==> config.mk <==
export PLATFORM = asap7
export DESIGN_NAME = ps2_host_tx
export DESIGN_NICKNAME = d
export VERILOG_FILES = /design/src/rtl/ps2_host_tx.sv
export SDC_FILE = /design/constraint.sdc
export NUM_CORES = 1
export LEC_CHECK = 0
export BUFFER_PORTS_ARGS = -buffer_cell BUFx2_ASAP7_75t_R
export CAP_MARGIN = 20
export CORE_AREA = 0.8 0.8 12.5 12.7
export CORNER = BC
export DETAILED_ROUTE_END_ITERATION = 12
export DIE_AREA = 0 0 13.3 13.5
export HOLD_SLACK_MARGIN = 10.0
export SLEW_MARGIN = 20
export SYNTH_ARGS = -nofsm -noshare
export SYNTH_HDL_FRONTEND = slang
export SYNTH_SLANG_ARGS = --single-unit
==> constraint.sdc <==
# times in ps, capacitances in fF
create_clock -name clk -period 410 [get_ports clk]
set_clock_uncertainty 10 [all_clocks]
set_input_delay 0 -clock clk [delete_from_list [all_inputs] [get_ports clk]]
set_output_delay 0 -clock clk [all_outputs]
set_load 0.5 [all_outputs]
==> src/rtl/ps2_host_tx.sv <==
// ps2_host_tx: PS/2 host-to-device command transmitter driving open-drain pad enables.
// Optional device-response timeout is built when PS2_TX_TIMEOUT_EN is defined.
module ps2_host_tx #(
  parameter int CLK_KHZ         = 24000,
  parameter int INHIBIT_US      = 120,
  parameter int DEBOUNCE_CYCLES = 1000,
  parameter int TIMEOUT_MS      = 15
) (
  input  logic       clk,
  input  logic       reset,
  input  logic       kbd_clk,
  input  logic       kbd_data,
  output logic       kbd_clk_oe,
  output logic       kbd_data_oe,
  input  logic [7:0] tx_data,
  input  logic       tx_valid,
  output logic       tx_ready,
  output logic       tx_done,
  output logic       tx_error,
  output logic       rx_inhibit
);

  localparam int INH_CYCLES = CLK_KHZ * INHIBIT_US / 1000;
  localparam int INH_W      = $clog2(INH_CYCLES + 1);
  localparam logic [INH_W-1:0] INH_LAST  = INH_W'(INH_CYCLES - 1);
  localparam logic [INH_W-1:0] INH_START = INH_W'(INH_CYCLES - 2);
  localparam int DEB_W      = $clog2(DEBOUNCE_CYCLES + 1);
  localparam logic [DEB_W-1:0] DEB_LAST  = DEB_W'(DEBOUNCE_CYCLES - 1);

`ifdef PS2_TX_TIMEOUT_EN
  localparam int TO_CYCLES = CLK_KHZ * TIMEOUT_MS;
  localparam int TO_W      = $clog2(TO_CYCLES + 1);
  localparam logic [TO_W-1:0] TO_LAST = TO_W'(TO_CYCLES - 1);
  logic [TO_W-1:0] to_cnt_r;
`endif

  typedef enum logic [2:0] {
    S_IDLE      = 3'd0,
    S_INHIBIT   = 3'd1,
    S_RELEASE   = 3'd2,
    S_SHIFT     = 3'd3,
    S_ACK       = 3'd4,
    S_WAIT_IDLE = 3'd5
  } state_t;

  state_t           state_r;
  logic [1:0]       clk_sync_r;
  logic [1:0]       data_sync_r;
  logic             clk_deb_r;
  logic             clk_deb_prev_r;
  logic [DEB_W-1:0] deb_cnt_r;
  logic [9:0]       shreg_r;
  logic [3:0]       bitcnt_r;
  logic [INH_W-1:0] inh_cnt_r;
  logic             ack_ok_r;
  logic             clk_s;
  logic             data_s;
  logic             fall_s;

  function automatic logic odd_parity(input logic [7:0] d);
    return ~^d;
  endfunction

  assign clk_s  = clk_sync_r[1];
  assign data_s = data_sync_r[1];
  assign fall_s = clk_deb_prev_r & ~clk_deb_r;

  // Two-flop synchronisers for the raw pad inputs; idle bus level is high.
  always_ff @(posedge clk or posedge reset) begin
    if (reset) begin
      clk_sync_r  <= 2'b11;
      data_sync_r <= 2'b11;
    end else begin
      clk_sync_r  <= {clk_sync_r[0], kbd_clk};
      data_sync_r <= {data_sync_r[0], kbd_data};
    end
  end

  // Clock debounce: a new level is taken only after it persists for DEBOUNCE_CYCLES.
  always_ff @(posedge clk or posedge reset) begin
    if (reset) begin
      clk_deb_r      <= 1'b1;
      clk_deb_prev_r <= 1'b1;
      deb_cnt_r      <= '0;
    end else begin
      clk_deb_prev_r <= clk_deb_r;
      if (clk_s == clk_deb_r) begin
        deb_cnt_r <= '0;
      end else if (deb_cnt_r == DEB_LAST) begin
        clk_deb_r <= clk_s;
        deb_cnt_r <= '0;
      end else begin
        deb_cnt_r <= deb_cnt_r + DEB_W'(1);
      end
    end
  end

  // Transmit sequencer; every output is a register so the pads never glitch.
  always_ff @(posedge clk or posedge reset) begin
    if (reset) begin
      state_r     <= S_IDLE;
      kbd_clk_oe  <= 1'b0;
      kbd_data_oe <= 1'b0;
      tx_ready    <= 1'b1;
      tx_done     <= 1'b0;
      tx_error    <= 1'b0;
      rx_inhibit  <= 1'b0;
      shreg_r     <= 10'd0;
      bitcnt_r    <= 4'd0;
      inh_cnt_r   <= '0;
      ack_ok_r    <= 1'b0;
`ifdef PS2_TX_TIMEOUT_EN
      to_cnt_r    <= '0;
`endif
    end else begin
      tx_done  <= 1'b0;
      tx_error <= 1'b0;
      case (state_r)
        S_IDLE: begin
          kbd_clk_oe  <= 1'b0;
          kbd_data_oe <= 1'b0;
          tx_ready    <= 1'b1;
          rx_inhibit  <= 1'b0;
          if (tx_valid && tx_ready) begin
            shreg_r    <= {1'b1, odd_parity(tx_data), tx_data};
            bitcnt_r   <= 4'd0;
            inh_cnt_r  <= '0;
            kbd_clk_oe <= 1'b1;
            tx_ready   <= 1'b0;
            rx_inhibit <= 1'b1;
            state_r    <= S_INHIBIT;
          end
        end
        S_INHIBIT: begin
          inh_cnt_r <= inh_cnt_r + INH_W'(1);
          // Start bit goes onto the bus in the final inhibit cycle.
          if (inh_cnt_r == INH_START) begin
            kbd_data_oe <= 1'b1;
          end
          if (inh_cnt_r == INH_LAST) begin
            kbd_clk_oe <= 1'b0;
            state_r    <= S_RELEASE;
          end
        end
        S_RELEASE: begin
          kbd_clk_oe <= 1'b0;
          state_r    <= S_SHIFT;
        end
        S_SHIFT: begin
          if (fall_s) begin
            kbd_data_oe <= ~shreg_r[0];
            shreg_r     <= {1'b1, shreg_r[9:1]};
            bitcnt_r    <= bitcnt_r + 4'd1;
            if (bitcnt_r == 4'd9) begin
              state_r <= S_ACK;
            end
          end
        end
        S_ACK: begin
          kbd_data_oe <= 1'b0;
          if (fall_s) begin
            ack_ok_r <= ~data_s;
            state_r  <= S_WAIT_IDLE;
          end
        end
        S_WAIT_IDLE: begin
          kbd_data_oe <= 1'b0;
          if (clk_deb_r && data_s) begin
            tx_done    <= ack_ok_r;
            tx_error   <= ~ack_ok_r;
            tx_ready   <= 1'b1;
            rx_inhibit <= 1'b0;
            state_r    <= S_IDLE;
          end
        end
        default: begin
          kbd_clk_oe  <= 1'b0;
          kbd_data_oe <= 1'b0;
          tx_ready    <= 1'b1;
          rx_inhibit  <= 1'b0;
          state_r     <= S_IDLE;
        end
      endcase
`ifdef PS2_TX_TIMEOUT_EN
      // Device-silence watchdog, restarted by every accepted falling edge.
      if (state_r == S_RELEASE || state_r == S_SHIFT || state_r == S_ACK) begin
        if (fall_s) begin
          to_cnt_r <= '0;
        end else if (to_cnt_r == TO_LAST) begin
          to_cnt_r    <= '0;
          kbd_clk_oe  <= 1'b0;
          kbd_data_oe <= 1'b0;
          tx_error    <= 1'b1;
          tx_ready    <= 1'b1;
          rx_inhibit  <= 1'b0;
          state_r     <= S_IDLE;
        end else begin
          to_cnt_r <= to_cnt_r + TO_W'(1);
        end
      end else begin
        to_cnt_r <= '0;
      end
`endif
    end
  end

endmodule
==> metrics.yaml <==
run_status: "completed"
design.portCount: 19
dp.final_hpwl_um: 478.9
postSynthRegisterBits: 52
mostFrequentLayoutCell: "BUFx2_ASAP7_75t_R"
dp_worst_setup_slack_ps: 161.9
insertedDiodeCount: 0
ctsHoldBuffers: 43
vias_in_the_first_global_route: 2673
h-tree-depth: 2
m3WireLength_um: 361
floorplan.initialDensity_pct: 28.86
holdCritPathClass: "in2async"
multiInputGateArea_sq_um: 17.73
drt_wl_total_um: 697
detailed_place.area_sq_um: 45.23
tightest_slew_ps: 221.2
netlist_cell_types: 29
cts-root-buf: "BUFx4_ASAP7_75t_R"
timing.slew.headroom_pct: 30.89
timing_hold_violations_final: 0
syn_area_cell_sq_um: 0.1470
die_height_um: 13.50
arrival_ps: 278
final-max-slew-violation-count: 0
post-route-util_pct: 35.55
postLayoutCellArea_sq_um: 49.27
commonest_non_fill_non_tap_cells_in_the_layout: "BUFx2_ASAP7_75t_R (61), DFFASRHQNx1_ASAP7_75t_R (52), TIEHIx1_ASAP7_75t_R (52)"
cts.sink_count: 52
route.vias.total: 2863
syn-instance-count: 272
die_area_sq_um: 179.6
sequential_cell_area_sq_um: 19.71
gr-usage-all-layers_pct: 5.147
ant_nets: 0
ff2ff_setup_slack_ps: 154
power.ir.vdd_worst_mv: 2.406
area_growth_pct: 23.19
synthArstFlopShare_pct: 100.0
final_nets: 394
cp_max_fo: 19
dr_wl_m4_um: 40
post_cts_resize_count: 0
fillers: 657
drc: 0
power_leakage_nw: 24.08
final_min_period_ps: 255.7
setup.worst_path.class: "reg2reg"
tritoncts: "done"
post_route_cells_drive_above_1_share_pct: 32.72
wl_per_cell_um: 1.483
cp-end-kind: "flip-flop"
number_of_clock_buffers_inserted_by_tritoncts: 5
grt_start_max_net_pins: 33
synth_sequential_area_ratio_pct: 49.29
ys.flop_type: "DFFASRHQNx1_ASAP7_75t_R"
synth_area_sq_um: 39.99
post_route_setup_tns_ps: 0
timing.fmax_ghz: 3.911
first_iter_violations: 64
cap_viol_max_count: 0
synthesis.yosys.warnings: 1
critical_path.startpoint_type: "flip-flop"
die_width_um: 13.30
vias_per_cell: 6.091
detail_route.wirelength.m2_um: 277
globalplace.congestion: 0.5486
fp.coreArea_sq_um: 138.6
length_of_the_first_detailed_routing_pass_in_iterations: 4
finalCritPeriodShare_pct: 62.36
setup_violations: 0
post-route-worst-setup-slack_ps: 154.3
num_rows: 44
cts.path.max_buffers: 2
clock_latency_late_sink_ps: 46
grt_first_pass_wirelength_um: 1222
rsz0062_at_grt: "false"
cts.clk_slew.worst_paths_ps: 23
portBuffers: 18
post_cts.repair.setup_buffers: 0
grt_remaining_overflow: 0
cp_data_required_time_ps: 432
power_density_mw_per_mm2: 11360
## cell usage after synthesis, drive strengths merged, types with 6 or more instances
| master | instances | area, sq um |
|---|---|---|
| XNOR2 | 6 | 0.9623 |
| OA211 | 15 | 1.750 |
| AOI21 | 13 | 1.516 |
| AND3 | 17 | 1.487 |
| OAI21 | 12 | 1.400 |
| AND2 | 12 | 1.050 |
| OR4 | 14 | 1.458 |
| NOR2 | 7 | 0.6124 |
| OA21 | 6 | 0.6124 |
| NAND2 | 23 | 2.012 |
| OR2 | 6 | 0.5540 |
| OR3 | 13 | 1.181 |
| INV | 35 | 1.545 |
| BUF | 11 | 0.9623 |
| DFFASRHQN | 52 | 19.71 |
| AO21 | 14 | 1.239 |
## critical path, cell delays in order (launching register included)
cell,delay [ps]
DFFASRHQNx1_ASAP7_75t_R,70
INVx2_ASAP7_75t_R,28
OR3x1_ASAP7_75t_R,57
NAND2x1_ASAP7_75t_R,10
BUFx2_ASAP7_75t_R,17
OA211x2_ASAP7_75t_R,26
BUFx2_ASAP7_75t_R,15
AOI21x1_ASAP7_75t_R,8
## per-stage QoR
stage | power [W] | instances | hold slack [ps]
finish | 0.0005595 | 470 | 10.10
global route | 0.0005823 | 470 | 10.46
CTS | 0.0005619 | 470 | 10.07
detailed placement | 0.0004311 | 419 | -8.889
global placement | 0.0004300 | 419 | -8.951
floorplan | 0.0004172 | 323 | -19.97
## final timing paths
check,from,endpoint,cells after the start
max in group asynchronous,reset,deb_cnt_r[1],4
min,reset,inh_cnt_r[4],3
min reg2reg,clk_sync_r[0],clk_sync_r[1],1
max reg2reg,state_r[2],shreg_r[2],7
min in group clk,tx_data[0],shreg_r[0],7
max,state_r[2],shreg_r[2],7
## final cells by class
type	count	share of cell area (%)
clock buffers	6	1.509
inverters	35	3.137
repair buffers	62	9.204
tie cells	52	4.617
clock inverters	2	0.3255
flip-flops and latches	52	40.01
well taps	88	5.209
multi-input cells	173	35.99
## logic make-up after synthesis
| family | synth area share, % |
|---|---|
| and+or+nand+nor | 22.79 |
| other | 0.1094 |
| xor gates and xnor gates | 4.010 |
| AOI/OAI and AO/OA | 17.54 |
| buffers and inverters | 6.271 |
| DFF | 49.29 |
## state kept, by name, summed over array words and instances (netlist names)
register / flops
ack_ok_r: 1
bitcnt_r: 4
clk_deb_prev_r: 1
clk_deb_r: 1
clk_sync_r: 2
data_sync_r: 2
deb_cnt_r: 10
inh_cnt_r: 12
kbd_clk_oe: 1
kbd_data_oe: 1
rx_inhibit: 1
shreg_r: 10
state_r: 3
tx_done: 1
tx_error: 1
tx_ready: 1
## power by group
group | switching (W) | internal, W | total [W]
clock network | 0.0000639 | 0.0000489 | 0.000113
logic | 0.000101 | 0.0000979 | 0.000199
registers | 0.0000487 | 0.000199 | 0.000248
total | 0.000213 | 0.000346 | 0.000560
## metal layers
metal / track usage (%) / part of all wire [%] / vias up
M1: - / - / 1097
M2: 11.87 / 40 / 1614
M3: 10.58 / 52 / 134
M4: 0.9317 / 5.7 / 18
M5: 1.643 / 2.6 / 0
M6: 0 / 0 / 0
M7: 0 / 0 / -
No activity file was read; power rests on OpenSTA's default activity.
